[src/rtl/alu_sched_pkg.sv]
// Shared types and constants for the two-requester ALU scheduler.
package alu_sched_pkg;

  localparam int unsigned DataW = 4;
  localparam int unsigned OpW   = 3;

  typedef enum logic [1:0] {
    StIdle,
    StExec,
    StResp
  } state_e;

  localparam logic [OpW-1:0] OpAnd  = 3'b000;
  localparam logic [OpW-1:0] OpOr   = 3'b001;
  localparam logic [OpW-1:0] OpAdd  = 3'b010;
  localparam logic [OpW-1:0] OpEq   = 3'b011;
  localparam logic [OpW-1:0] OpAndn = 3'b100;
  localparam logic [OpW-1:0] OpOrn  = 3'b101;
  localparam logic [OpW-1:0] OpSub  = 3'b110;
  localparam logic [OpW-1:0] OpGt   = 3'b111;

endpackage

[src/rtl/alu_sched_if.sv]
// Request/response bundle between the requesters, the result consumer and alu_sched.
interface alu_sched_if
  import alu_sched_pkg::*;
();

  logic [1:0]       req_valid;
  logic [1:0]       req_ready;
  logic [OpW-1:0]   req0_op;
  logic [OpW-1:0]   req1_op;
  logic [DataW-1:0] req0_a;
  logic [DataW-1:0] req0_b;
  logic [DataW-1:0] req1_a;
  logic [DataW-1:0] req1_b;
  logic             res_valid;
  logic             res_ready;
  logic             res_id;
  logic [DataW-1:0] res_y;

  modport master (
    output req_valid, req0_op, req1_op, req0_a, req0_b, req1_a, req1_b, res_ready,
    input  req_ready, res_valid, res_id, res_y
  );

  modport slave (
    input  req_valid, req0_op, req1_op, req0_a, req0_b, req1_a, req1_b, res_ready,
    output req_ready, res_valid, res_id, res_y
  );

endinterface

[src/rtl/rr_arb2.sv]
// Two-way round-robin arbiter; ptr_i names the requester that wins a tie.
module rr_arb2 (
  input  logic [1:0] valid_i,
  input  logic       enable_i,
  input  logic       ptr_i,
  output logic [1:0] grant_o,
  output logic       win_id_o
);

  always_comb begin
    win_id_o = 1'b0;
    case (valid_i)
      2'b10:   win_id_o = 1'b1;
      2'b11:   win_id_o = ptr_i;
      default: win_id_o = 1'b0;
    endcase
    grant_o = 2'b00;
    if (enable_i && (|valid_i)) begin
      grant_o = win_id_o ? 2'b10 : 2'b01;
    end
  end

endmodule

[src/rtl/src.sv]
// Shared 4-bit ALU, 3-bit opcode; purely combinational, no carry/overflow output.
module src
  import alu_sched_pkg::*;
(
  input  logic [DataW-1:0] a_i,
  input  logic [DataW-1:0] b_i,
  input  logic [OpW-1:0]   f_i,
  output logic [DataW-1:0] y_o
);

  always_comb begin
    y_o = '0;
    case (f_i)
      OpAnd:   y_o = a_i & b_i;
      OpOr:    y_o = a_i | b_i;
      OpAdd:   y_o = a_i + b_i;
      OpEq:    y_o = {{(DataW-1){1'b0}}, a_i == b_i};
      OpAndn:  y_o = a_i & ~b_i;
      OpOrn:   y_o = a_i | ~b_i;
      OpSub:   y_o = a_i - b_i;
      OpGt:    y_o = {{(DataW-1){1'b0}}, a_i > b_i};
      default: y_o = '0;
    endcase
  end

endmodule

[src/rtl/alu_sched.sv]
// Round-robin scheduler serialising two requesters onto one ALU (IDLE -> EXEC -> RESP).
// Define ALU_SCHED_STATS_EN to build the saturating per-requester grant counters.
module alu_sched
  import alu_sched_pkg::*;
#(
  parameter int unsigned CNT_W = 8
) (
  input  logic             clk,
  input  logic             rst,
  alu_sched_if.slave       bus,
  output logic             busy,
  output logic [CNT_W-1:0] gnt_cnt0,
  output logic [CNT_W-1:0] gnt_cnt1
);

  state_e           state_q, state_d;
  logic             ptr_q, ptr_d;
  logic             id_q, id_d;
  logic [OpW-1:0]   op_q, op_d;
  logic [DataW-1:0] a_q, a_d, b_q, b_d, y_q, y_d;
  logic [1:0]       grant;
  logic             win_id;
  logic             arb_en;
  logic [DataW-1:0] alu_y;

  // Gating with rst keeps req_ready at its reset value while reset is held.
  assign arb_en = (state_q == StIdle) && !rst;

  rr_arb2 u_arb (
    .valid_i  (bus.req_valid),
    .enable_i (arb_en),
    .ptr_i    (ptr_q),
    .grant_o  (grant),
    .win_id_o (win_id)
  );

  src u_alu (
    .a_i (a_q),
    .b_i (b_q),
    .f_i (op_q),
    .y_o (alu_y)
  );

  always_comb begin
    state_d = state_q;
    ptr_d   = ptr_q;
    id_d    = id_q;
    op_d    = op_q;
    a_d     = a_q;
    b_d     = b_q;
    y_d     = y_q;
    case (state_q)
      StIdle: begin
        if (|grant) begin
          id_d    = win_id;
          op_d    = win_id ? bus.req1_op : bus.req0_op;
          a_d     = win_id ? bus.req1_a  : bus.req0_a;
          b_d     = win_id ? bus.req1_b  : bus.req0_b;
          ptr_d   = ~win_id;
          state_d = StExec;
        end
      end
      StExec: begin
        y_d     = alu_y;
        state_d = StResp;
      end
      StResp: begin
        if (bus.res_ready) state_d = StIdle;
      end
      default: state_d = StIdle;
    endcase
  end

  always_ff @(posedge clk or posedge rst) begin
    if (rst) begin
      state_q <= StIdle;
      ptr_q   <= 1'b0;
      id_q    <= 1'b0;
      op_q    <= '0;
      a_q     <= '0;
      b_q     <= '0;
      y_q     <= '0;
    end else begin
      state_q <= state_d;
      ptr_q   <= ptr_d;
      id_q    <= id_d;
      op_q    <= op_d;
      a_q     <= a_d;
      b_q     <= b_d;
      y_q     <= y_d;
    end
  end

  assign bus.req_ready = grant;
  assign bus.res_valid = (state_q == StResp);
  assign bus.res_id    = id_q;
  assign bus.res_y     = y_q;
  assign busy          = (state_q != StIdle);

`ifdef ALU_SCHED_STATS_EN
  logic [CNT_W-1:0] cnt0_q, cnt1_q;

  always_ff @(posedge clk or posedge rst) begin
    if (rst) begin
      cnt0_q <= '0;
      cnt1_q <= '0;
    end else begin
      if (grant[0] && (cnt0_q != '1)) cnt0_q <= cnt0_q + 1'b1;
      if (grant[1] && (cnt1_q != '1)) cnt1_q <= cnt1_q + 1'b1;
    end
  end

  assign gnt_cnt0 = cnt0_q;
  assign gnt_cnt1 = cnt1_q;
`else
  assign gnt_cnt0 = '0;
  assign gnt_cnt1 = '0;
`endif

endmodule

[src/flat_wrapper.sv]
// flat-port wrapper written by rule: the top's interface ports become plain ports
module alu_sched_flat import alu_sched_pkg::*;
#(
  parameter int unsigned CNT_W = 8
)
  (clk, rst, busy, gnt_cnt0, gnt_cnt1, bus_req_valid, bus_req0_op, bus_req1_op, bus_req0_a, bus_req0_b, bus_req1_a, bus_req1_b, bus_res_ready, bus_req_ready, bus_res_valid, bus_res_id, bus_res_y);
  alu_sched_if bus_i ();
  input  logic clk;
  input  logic rst;
  output logic busy;
  output logic [CNT_W-1:0] gnt_cnt0;
  output logic [CNT_W-1:0] gnt_cnt1;
  input wire logic [$bits(bus_i.req_valid)-1:0] bus_req_valid;
  input wire logic [$bits(bus_i.req0_op)-1:0] bus_req0_op;
  input wire logic [$bits(bus_i.req1_op)-1:0] bus_req1_op;
  input wire logic [$bits(bus_i.req0_a)-1:0] bus_req0_a;
  input wire logic [$bits(bus_i.req0_b)-1:0] bus_req0_b;
  input wire logic [$bits(bus_i.req1_a)-1:0] bus_req1_a;
  input wire logic [$bits(bus_i.req1_b)-1:0] bus_req1_b;
  input wire logic [$bits(bus_i.res_ready)-1:0] bus_res_ready;
  output wire logic [$bits(bus_i.req_ready)-1:0] bus_req_ready;
  output wire logic [$bits(bus_i.res_valid)-1:0] bus_res_valid;
  output wire logic [$bits(bus_i.res_id)-1:0] bus_res_id;
  output wire logic [$bits(bus_i.res_y)-1:0] bus_res_y;
  assign bus_i.req_valid = bus_req_valid;
  assign bus_i.req0_op = bus_req0_op;
  assign bus_i.req1_op = bus_req1_op;
  assign bus_i.req0_a = bus_req0_a;
  assign bus_i.req0_b = bus_req0_b;
  assign bus_i.req1_a = bus_req1_a;
  assign bus_i.req1_b = bus_req1_b;
  assign bus_i.res_ready = bus_res_ready;
  assign bus_req_ready = bus_i.req_ready;
  assign bus_res_valid = bus_i.res_valid;
  assign bus_res_id = bus_i.res_id;
  assign bus_res_y = bus_i.res_y;
  alu_sched #(.CNT_W(CNT_W)) u_core (.clk(clk), .rst(rst), .bus(bus_i), .busy(busy), .gnt_cnt0(gnt_cnt0), .gnt_cnt1(gnt_cnt1));
endmodule
[config.mk]
export PLATFORM = asap7
export DESIGN_NAME = alu_sched_flat
export DESIGN_NICKNAME = d
export VERILOG_FILES = /design/src/rtl/alu_sched_pkg.sv /design/src/rtl/alu_sched_if.sv /design/src/rtl/rr_arb2.sv /design/src/rtl/src.sv /design/src/rtl/alu_sched.sv /design/src/flat_wrapper.sv
export SDC_FILE = /design/constraint.sdc
export NUM_CORES = 1
export LEC_CHECK = 0
export ABC_AREA = 1
export BUFFER_PORTS_ARGS = -buffer_cell BUFx2_ASAP7_75t_R
export CELL_PAD_IN_SITES_DETAIL_PLACEMENT = 1
export CELL_PAD_IN_SITES_GLOBAL_PLACEMENT = 1
export CORE_MARGIN = 2
export CORE_UTILIZATION = 40
export CORNER = BC
export CTS_CLUSTER_SIZE = 28
export DETAILED_ROUTE_END_ITERATION = 6
export PLACE_DENSITY = 0.78
export SYNTH_ARGS = -nofsm -noshare
export SYNTH_HDL_FRONTEND = slang
export SYNTH_SLANG_ARGS = --single-unit
[constraint.sdc]
# times in ps, capacitances in fF
create_clock -name clk -period 210 [get_ports clk]
set_input_delay 10.5 -clock clk [delete_from_list [all_inputs] [get_ports clk]]
set_output_delay 10.5 -clock clk [all_outputs]
set_load 5 [all_outputs]
### Word level (Yosys, flattened, before mapping)

Index checks and enable logic that the tools add are counted.

| word-level totals | value |
|---|---|
| input bits | 27 |
| logic and storage cells | 50 |
| output and inout port bits | 25 |
| memories kept | 0 |
| ROM bits | 0 |
| bits in registers | 19 |
| latch bits | 0 |
| RAM bits | 0 |

| cells by class | value |
|---|---|
| $add $sub $neg | 2 |
| reductions and logical operators | 10 |
| muxes and demuxes | 10 |
| shift-type cells | 0 |
| equal/unequal tests | 14 |
| order comparisons | 1 |
| divide/modulo/power cells | 0 |
| multiply operators | 0 |
| bitwise gates (word level) | 6 |

Operators with widths:

| operator | count |
|---|---|
| $pmux W4 S8 | 1 |
| $eq A3 B3 Y1 const B | 4 |
| $and A4 B4 Y4 | 2 |
| $mux W2 | 4 |
| $mux W4 | 2 |
| $or A4 B4 Y4 | 2 |
| $eq A2 B2 Y1 const B | 3 |
| $eq A3 B2 Y1 const B | 2 |
| $pmux W2 S3 | 1 |
| $add A4 B4 Y4 | 1 |
| $eq A4 B4 Y1 | 1 |
| $gt A4 B4 Y1 | 1 |
| $ne A2 B2 Y1 const B | 2 |
| $not A4 Y4 | 1 |
| $reduce_and A2 Y1 | 2 |
| $reduce_or A2 Y1 | 2 |
| $sub A4 B4 Y4 | 1 |
| $eq A3 B1 Y1 const B | 1 |
| $logic_not A3 Y1 | 1 |
| $mux W3 | 1 |
| $eq A2 B1 Y1 const B | 1 |
| $logic_and A1 B1 Y1 | 2 |
| $logic_not A2 Y1 | 1 |
| $pmux W1 S2 | 1 |
| 3 further kinds | 3 |

### Longest topological paths before layout

Gate-level depths: netlist of run 1.

| logic depth | value |
|---|---|
| depth in word-level cells | 7 |
| depth in mapped cells | 8 |

### Hierarchy

A second synthesis of run 1 with hierarchy kept.

| second synthesis, totals | value |
|---|---|
| cells, all modules | 245 |
| area, all modules | 27.235 sq um |

By module, submodules not included:

| module | area each (sq um) | cells each | times used |
|---|---|---|---|
| alu_sched | 18.604 | 163 | 1 |
| src | 7.859 | 74 | 1 |
| rr_arb2 | 0.773 | 8 | 1 |

### Least setup slack after synthesis of run 1

OpenSTA, ideal clock, no wires.

| timing path | value |
|---|---|
| path kind | reg2reg |
| start | reg u_core.a_q[1] |
| end | reg u_core.y_q[2], in the netlist u_core.bus.res_y[2] |
| data arrival time | 178.6 ps |
| required time | 194.6 ps |
| cell stages (with the launch flop) | 9 |
| slack | 16.0 ps |
| clock period less this slack | 194.0 ps |
| path buffers | 1 |
| cells stage by stage | DFFASRHQNx1 BUFx3 INVx1 FAx1 INVx1 FAx1 INVx1 AOI221x1 AOI22x1 |

| between the ends | value |
|---|---|
| longest elaborated chain between the ends | 2 |
| elaborated cells between the ends (all ways) | 3 |
| classes of those cells | 2 x add/sub; 1 x mux |

Ends and longest elaborated chain:

| what | line | RTL |
|---|---|---|
| from (decl) | alu_sched.sv:20 | `logic [DataW-1:0] a_q, a_d, b_q, b_d, y_q, y_d;` |
| from (signal assigned) | alu_sched.sv:80 | `a_q <= '0;` |
| from (signal assigned) | alu_sched.sv:88 | `a_q <= a_d;` |
| $sub A4 B4 Y4 / $add A4 B4 Y4 (equally long branches) | src.sv:20, src.sv:16 |  |
| $pmux W4 S8 * | src.sv:13 | `case (f_i)` |
| to (signal assigned) | alu_sched.sv:90 | `y_q <= y_d;` |
| to (decl) | alu_sched.sv:20 |  |

Every way passes the cells marked *; elsewhere a longest branch is shown, timed or not.
A chain may end at the register's enable or synchronous reset.

### Worst setup path after layout of run 1

| timing path | value |
|---|---|
| start | reg u_core.state_q[1] |
| end | out bus_req_ready[0] |

| between the ends | value |
|---|---|
| longest elaborated chain between the ends | 4 |

Ends and longest elaborated chain:

| what | line | RTL |
|---|---|---|
| from (decl) | alu_sched.sv:16 | `state_e state_q, state_d;` |
| from (signal assigned) | alu_sched.sv:76 | `state_q <= StIdle;` |
| from (signal assigned) | alu_sched.sv:84 | `state_q <= state_d;` |
| $logic_not A2 Y1 | alu_sched.sv:27 | `assign arb_en = (state_q == StIdle) && !rst;` |
| $logic_and A1 B1 Y1 | alu_sched.sv:27 |  |
| $logic_and A1 B1 Y1 | rr_arb2.sv:18 | `if (enable_i && (\|valid_i)) begin` |
| $mux W2 | rr_arb2.sv:18 |  |
| to (decl) | flat_wrapper.sv:21 | `output wire logic [$bits(bus_i.req_ready)-1:0] bus_req_ready;` |

No other way between the ends.

==> results of run 1 <==
-- placed cells by master (no fill, tap or decap), types with 2 or more instances in the layout --
cell type,instances
INVx2,3
AO21x1,22
TIEHIx1,19
NAND2x1,12
XNOR2x1,2
AND3x1,2
TIELOx1,16
FAx1,3
INVx1,25
OAI21x1,5
BUFx2,50
OA21x2,4
BUFx3,6
NOR2x2,2
AOI22x1,2
OR2x2,2
NOR2x1,22
XOR2x2,6
AND2x2,12
DFFASRHQNx1,19
NAND2x2,2
AOI21x1,10
AO21x2,7
XNOR2x2,3
-- metal layers --
metal	track usage, %	up-vias	share of wire, %
M7	0	-	0
M6	0	0	0
M5	2.91	0	8.9
M4	2.25	32	9.1
M3	9.40	67	47
M2	8.63	899	34
M1	-	681	-
-- flip-flops by register name (all words and copies together) (netlist names) --
signal,flops
u_core.b_q,4
u_core.bus.res_y,4
u_core.a_q,4
u_core.bus.res_id,1
u_core.state_q,2
u_core.op_q,3
u_core.ptr_q,1
-- worst paths after layout --
| check | slack (ps) | cells past startpoint | from | end |
|---|---|---|---|---|
| setup / recovery | 8 | 5 | u_core.state_q[1]$_DFFE_PP0P_ | bus_req_ready[0] |
| hold / removal | 2 | 2 | rst | u_core.bus.res_id$_DFFE_PP0P_ |
| setup reg to reg | 12 | 6 | u_core.a_q[0]$_DFFE_PP0P_ | u_core.bus.res_y[1]$_DFFE_PP0P_ |
| hold reg to reg | 39 | 1 | u_core.ptr_q$_DFFE_PP0P_ | u_core.ptr_q$_DFFE_PP0P_ |
| max in group asynchronous | 188 | 2 | rst | u_core.b_q[1]$_DFFE_PP0P_ |
| min in group clk | 2 | 3 | bus_req1_b[3] | u_core.b_q[3]$_DFFE_PP0P_ |
-- worst max-delay path: stages, from the launching register on --
cell and delay [ps]:
DFFASRHQNx1 56, NAND2x2 16, NOR2x2 26, NAND2x1 25, INVx1 8, BUFx2 20
-- layout make-up --
cell class                 count  area (um2)
fill                         449        28.7
multi-input combinational    122        13.2
sequential                    19        7.20
timing repair buffer          53        3.95
tap                           56        1.63
tie                           35        1.53
inverter                      29        1.34
clock buffer                   4       0.452
-- cells by family after synthesis --
| logic type | Yosys count | share of synthesized area [%] |
|---|---|---|
| fa+ha+maj | 3 | 2.56 |
| xor+xnor | 11 | 7.50 |
| simple gates | 56 | 22.1 |
| other cells | 2 | 0.366 |
| buf+inv | 54 | 14.6 |
| compound gates | 52 | 22.9 |
| flops | 19 | 30.1 |
-- stage by stage --
stage	total power [W]	utilization (%)	setup slack, ps	cell area, um2
global placement	0.00104	48.2	22.4	27.9
floorplan	0.000975	-	16.0	25.4
global route	0.00119	50.5	1.70	29.3
finish	0.00114	50.5	7.62	29.3
detailed placement	0.00105	48.2	17.9	27.9
CTS	0.00115	50.0	6.67	29.0
-- timing repair --
action / in CTS / in global routing
endpoints found under the hold margin: 7 / 4
hold buffers: 8 / 4
setup buffers: 0 / 0
-- where the power goes --
part	internal (W)	leakage (nW)	switching, W	total, W
clock	0.0000517	0.359	0.0000460	0.0000977
sequential	0.000215	2.19	0.0000816	0.000297
combinational	0.000338	12.2	0.000410	0.000748
total	0.000605	14.7	0.000538	0.00114
==> flow_summary_export.csv, run 1 <==
group,metric,value,unit
status,outcome,"complete, no violations",
die,core_area,58.0,um2
power,ir_drop,7290,uV
clock_tree,tritoncts.num_buffers,3,
synth,synth_area_leaders,"DFFASRHQNx1, AO21x1, NOR2x1, BUFx2, AOI21x1",
finish,layout.nets,293,
place,port_buffers,35,
timing,maxSlewHeadroom,63.0,%
global_routing,grt_overflow,0,
finish,num_antenna_cells,0,
die,placementRows,28,
detailed_routing,drc,0,
detailed_routing,via_per_inst,5.28,
place,gp_congestion,0.535,
clock_tree,clk_pin_slew,26,ps
clock_tree,worstSkewPairLatency,35,ps
synth,ys_ff_latch,19,
synth,yosysMostFrequentCell,"INVx1",
worst_setup_path,arrival,192,ps
timing,finalCriticalPeriod,202,ps
detailed_routing,m4_length,46,um
power,power_density,39100,mW/mm2
synth,synth.distinct_cells,31,
finish,layout-drive-gt1-share,37.8,%
timing,finalCritPeriodShare,96.4,%
synth,seq_area_frac_synth,30.1,%
timing,rsz0062_at_grt,"false",
timing,setup_viol,0,
detailed_routing,wl_m2,174,um
global_routing,track_usage,4.72,%
flow_run,max_cap_viol_count,0,
timing,slew_viol_final,0,
timing,clock_skew,2.40,ps
global_routing,grt_pass1_wl,835,um
place,dp.cells,302,
clock_tree,cts_tree,"done",
synth,syn-mean-instance-area,0.121,um2
die,die_h,11.7,um
finish,stdcell_count,318,
synth,synth_cells,197,
place,dp_hpwl,425,um
synth,synthFlopType,"DFFASRHQNx1",
detailed_routing,routed_wirelength,508,um
clock_tree,cts_max_path_buffers,2,
detailed_routing,vias,1679,
timing,whs,1.83,ps
detailed_routing,wl_per_cell,1.60,um
worst_setup_path,cp-end-kind,"primary output",
die,dieArea,138,um2
detailed_routing,final_antenna_net_count,0,
synth,synth.top_cell.area_share,30.1,%
finish,area_delta_synth_final,22.3,%
detailed_routing,wl_m3,241,um
timing,timing.fmax,4940,MHz
synth,synthTopCellsByCount,"INVx1, AO21x1, NOR2x1",
worst_setup_path,required,200,ps
die,io_pins,52,
power,p_leak,14.7,nW
synth,synth.largest_area_cell,"DFFASRHQNx1",
die,initial_utilization,41.3,%
global_routing,grt_max_degree,20,
worst_setup_path,crit_path_start_kind,"flip-flop",
worst_setup_path,path_class,"flip-flop to primary output",
die,die_w,11.7,um
synth,postSynth.asyncResetShare,100,%
synth,syn-cell-area,23.9,um2
detailed_routing,drt_first_pass_iters,3,
clock_tree,cts-root-buf,"BUFx2",
timing,setup_tns,0,ps
clock_tree,cts_resized,0,
synth,ys_warn_count,1,
clock_tree,cts.htree.levels,1,
worst_setup_path,crit_fanout,16,
hold_path,hold_class,"input port to async pin",
timing,worst_slew_pin_slew,118,ps
global_routing,grt_pass1_vias,1734,
timing,finalHoldViolCount,0,
clock_tree,cts.sinks,19,
detailed_routing,drtIter0Drc,31,
No activity file was read; power rests on OpenSTA's default activity.
==> run 2, diff against run 1 <==
CAP_MARGIN = 20   (was default)
CORE_UTILIZATION = 30   (was 40)
PLACE_DENSITY = 0.61   (was 0.78)
SYNTH_HIERARCHICAL = 1   (was default)
SYNTH_MINIMUM_KEEP_SIZE = 0   (was default)
==> flow_summary_export.csv, run 2 <==
group,metric,value,unit
status,outcome,"complete, no violations",
worst_setup_path,crit_path_start_kind,"flip-flop",
timing,setup_viol,0,
power,sw_frac_of_total,52.7,%
place,dp_hpwl,475,um
finish,final_common_cell,"BUFx2",
timing,clock_skew,3.39,ps
worst_setup_path,crit_path_max_incr_delay,43,ps
synth,seq_area_frac_synth,26.4,%
timing,worst_slew_pin_slew,118,ps
timing,finalHoldViolCount,0,
clock_tree,tritoncts.num_buffers,3,
detailed_routing,drc,0,
synth,ys_ff_latch,19,
clock_tree,cts_max_path_buffers,2,
worst_setup_path,cp_top_family,"buffers and inverters",
synth,synth_compound_area_share,21.0,%
die,dieArea,183,um2
synth,synthSimpleGateAreaFrac,26.7,%
finish,fill_cells,616,
power,power_frac_seq,18.2,%
clock_tree,cts_tree,"done",
synth,ys_warn_count,35,
timing,rsz0062_at_grt,"false",
detailed_routing,routed_wirelength,553,um
power,power_density,43500,mW/mm2
worst_setup_path,cp-end-kind,"flip-flop",
synth,syn-cell-area,27.2,um2
place,port_buffers,35,
global_routing,grt_overflow,0,
die,io_pins,52,
finish,layout-drive-gt1-share,30.9,%
synth,yosysMostFrequentCell,"INVx1",
synth,syn-mean-instance-area,0.111,um2
synth,synth_fa_ha_area_share,2.25,%
timing,setup_slack,11.2,ps
die,initial_utilization,31.4,%
synth,synth.top_cell.area_share,26.4,%
global_routing,grt_pass1_wl,933,um
die,placementRows,34,
detailed_routing,wl_per_cell,1.40,um
finish,stdcell_count,395,
worst_setup_path,crit_fanout,6,
global_routing,track_usage,3.91,%
finish,layout.nets,358,
worst_setup_path,worst-path-buf-inv,2,
power,ir_drop,8090,uV
detailed_routing,drt_first_pass_iters,2,
clock_tree,clk_pin_slew,28,ps
synth,synth_cells,245,
power,p_int,0.000707,W
synth,synth.largest_area_cell,"DFFASRHQNx1",
die,die_w,13.5,um
synth,synth.distinct_cells,30,
flow_run,max_cap_viol_count,0,
place,post-place-ws,9.52,ps
place,gp_congestion,0.574,
worst_setup_path,cp_slowest_cell,"DFFASRHQNx1",
power,p_leak,17.3,nW
die,die_h,13.5,um
worst_setup_path,path_cells,"INVx1 > INVx1 > FAx1 > XOR2x2 > NAND2x1 > NAND2x1 > NOR2x1 > AOI21x1",
clock_tree,cts-root-buf,"BUFx2",
timing,maxSlewHeadroom,63.1,%
place,postPlaceCellArea,32.2,um2
detailed_routing,final_antenna_net_count,0,
finish,layout_common_cells,"BUFx2, INVx1, NAND2x1, OAI21x1",
detailed_routing,drtIter0Drc,28,
clock_tree,worstSkewPairLatency,36,ps
detailed_routing,vias,1921,
clock_tree,cts.sinks,19,
synth,synth_comb_area_leader,"simple AND/OR/NAND/NOR gates",
synth,synthFlopType,"DFFASRHQNx1",
clock_tree,cts.htree.levels,1,
power,p_switching,0.000788,W
timing,finalCritPeriodShare,94.7,%
synth,synth_xor_area_share,6.00,%
timing,slew_viol_final,0,
die,core_area,86.8,um2
global_routing,grt_pass1_vias,1981,
synth,synth_area_leaders,"DFFASRHQNx1, NAND2x1, OAI21x1, INVx1, BUFx2",
power,p_clk_share,4.9,%
place,dp.cells,366,
global_routing,grt_max_degree,20,
worst_setup_path,path_class,"flip-flop to flip-flop",
synth,postSynth.asyncResetShare,100,%
worst_setup_path,arrival,224,ps
detailed_routing,via_per_inst,4.86,
finish,finalInstanceArea,34.3,um2
synth,synthTopCellsByCount,"INVx1, NAND2x1, OAI21x1",
timing,timing.fmax,5030,MHz
hold_path,hold_class,"input port to async pin",
timing,finalCriticalPeriod,199,ps
power,combPwrFrac,77.0,%
finish,num_antenna_cells,0,
finish,area_delta_synth_final,26.0,%
worst_setup_path,required,235,ps
==> run 2: through the flow <==
step / hold slack (ps) / setup TNS (ps) / total power, W / utilization [%]
floorplan: 17.5 / -147 / 0.00129 / -
global placement: 30.1 / 0 / 0.00140 / 37.1
detailed placement: 29.6 / 0 / 0.00141 / 37.1
CTS: 1.60 / 0 / 0.00150 / 39.4
global route: 3.16 / 0 / 0.00157 / 39.6
finish: 1.37 / 0 / 0.00149 / 39.6
==> run 2: worst reg2reg max path: stages, from the launching register on <==
cell and delay, ps:
DFFASRHQNx1 43, INVx1 25, INVx1 21, FAx1 28
XOR2x2 33, NAND2x1 7, NAND2x1 10, NOR2x1 10
AOI21x1 10
==> run 2: cell type report <==
class / count / area (um2) / area share, %
Sequential cell: 19 / 7.20 / 21.0
Tap cell: 68 / 1.98 / 5.78
Tie cell: 35 / 1.53 / 4.46
Inverter: 61 / 2.80 / 8.16
Clock inverter: 1 / 0.0875 / 0.255
Clock buffer: 3 / 0.219 / 0.637
Timing Repair Buffer: 68 / 5.15 / 15.0
Multi-Input combinational cell: 140 / 15.4 / 44.7
==> run 2: power by group through the flow <==
stage	combinational, W	sequential (W)	clock [W]
5_1_grt	0.00121	0.000276	0.0000791
3_3_place_gp	0.00112	0.000275	0
2_1_floorplan	0.00102	0.000273	0
6_report	0.00115	0.000271	0.0000728
3_5_place_dp	0.00113	0.000276	0
4_1_cts	0.00116	0.000271	0.0000761
==> run 2: logic make-up (layout without fill, tap and decap cells) <==
family | Yosys count | in the layout
AOI/OAI and AO/OA | 50 | 50
buffers and inverters | 84 | 133
adders and majority gates | 3 | 3
and+or+nand+nor | 77 | 77
other | 2 | 35
DFF | 19 | 19
xor gates and xnor gates | 10 | 10
==> run 2: final timing paths <==
check                                                  end  slack [ps]  cells past startpoint                            start
setup reg to reg           u_core/bus.res_y[2]$_DFFE_PP0P_          11                      8        u_core/a_q[1]$_DFFE_PP0P_
hold / removal                   u_core/a_q[1]$_DFFE_PP0P_           1                      2                              rst
setup / recovery           u_core/bus.res_y[2]$_DFFE_PP0P_          11                      8        u_core/a_q[1]$_DFFE_PP0P_
hold reg to reg            u_core/bus.res_y[2]$_DFFE_PP0P_          40                      1  u_core/bus.res_y[2]$_DFFE_PP0P_
max in group asynchronous        u_core/b_q[2]$_DFFE_PP0P_         186                      2                              rst
min in group clk                 u_core/a_q[2]$_DFFE_PP0P_           6                      6                    bus_req1_a[2]
==> run 2: layer usage <==
layer  track usage [%]  wire [um]
M7                   0          0
M5                1.19         29
M4                1.94         40
M6                   0          0
M2                7.35        205
M3                8.44        277
==> run 2: timing repair <==
| item | 4_1_cts | 5_1_grt |
|---|---|---|
| hold endpoints to repair | 12 | 0 |
| gates resized for setup | 0 | 1 |
| hold buffers | 24 | 0 |
| setup buffers | 0 | 1 |
| endpoints found under the setup margin | 0 | 2 |
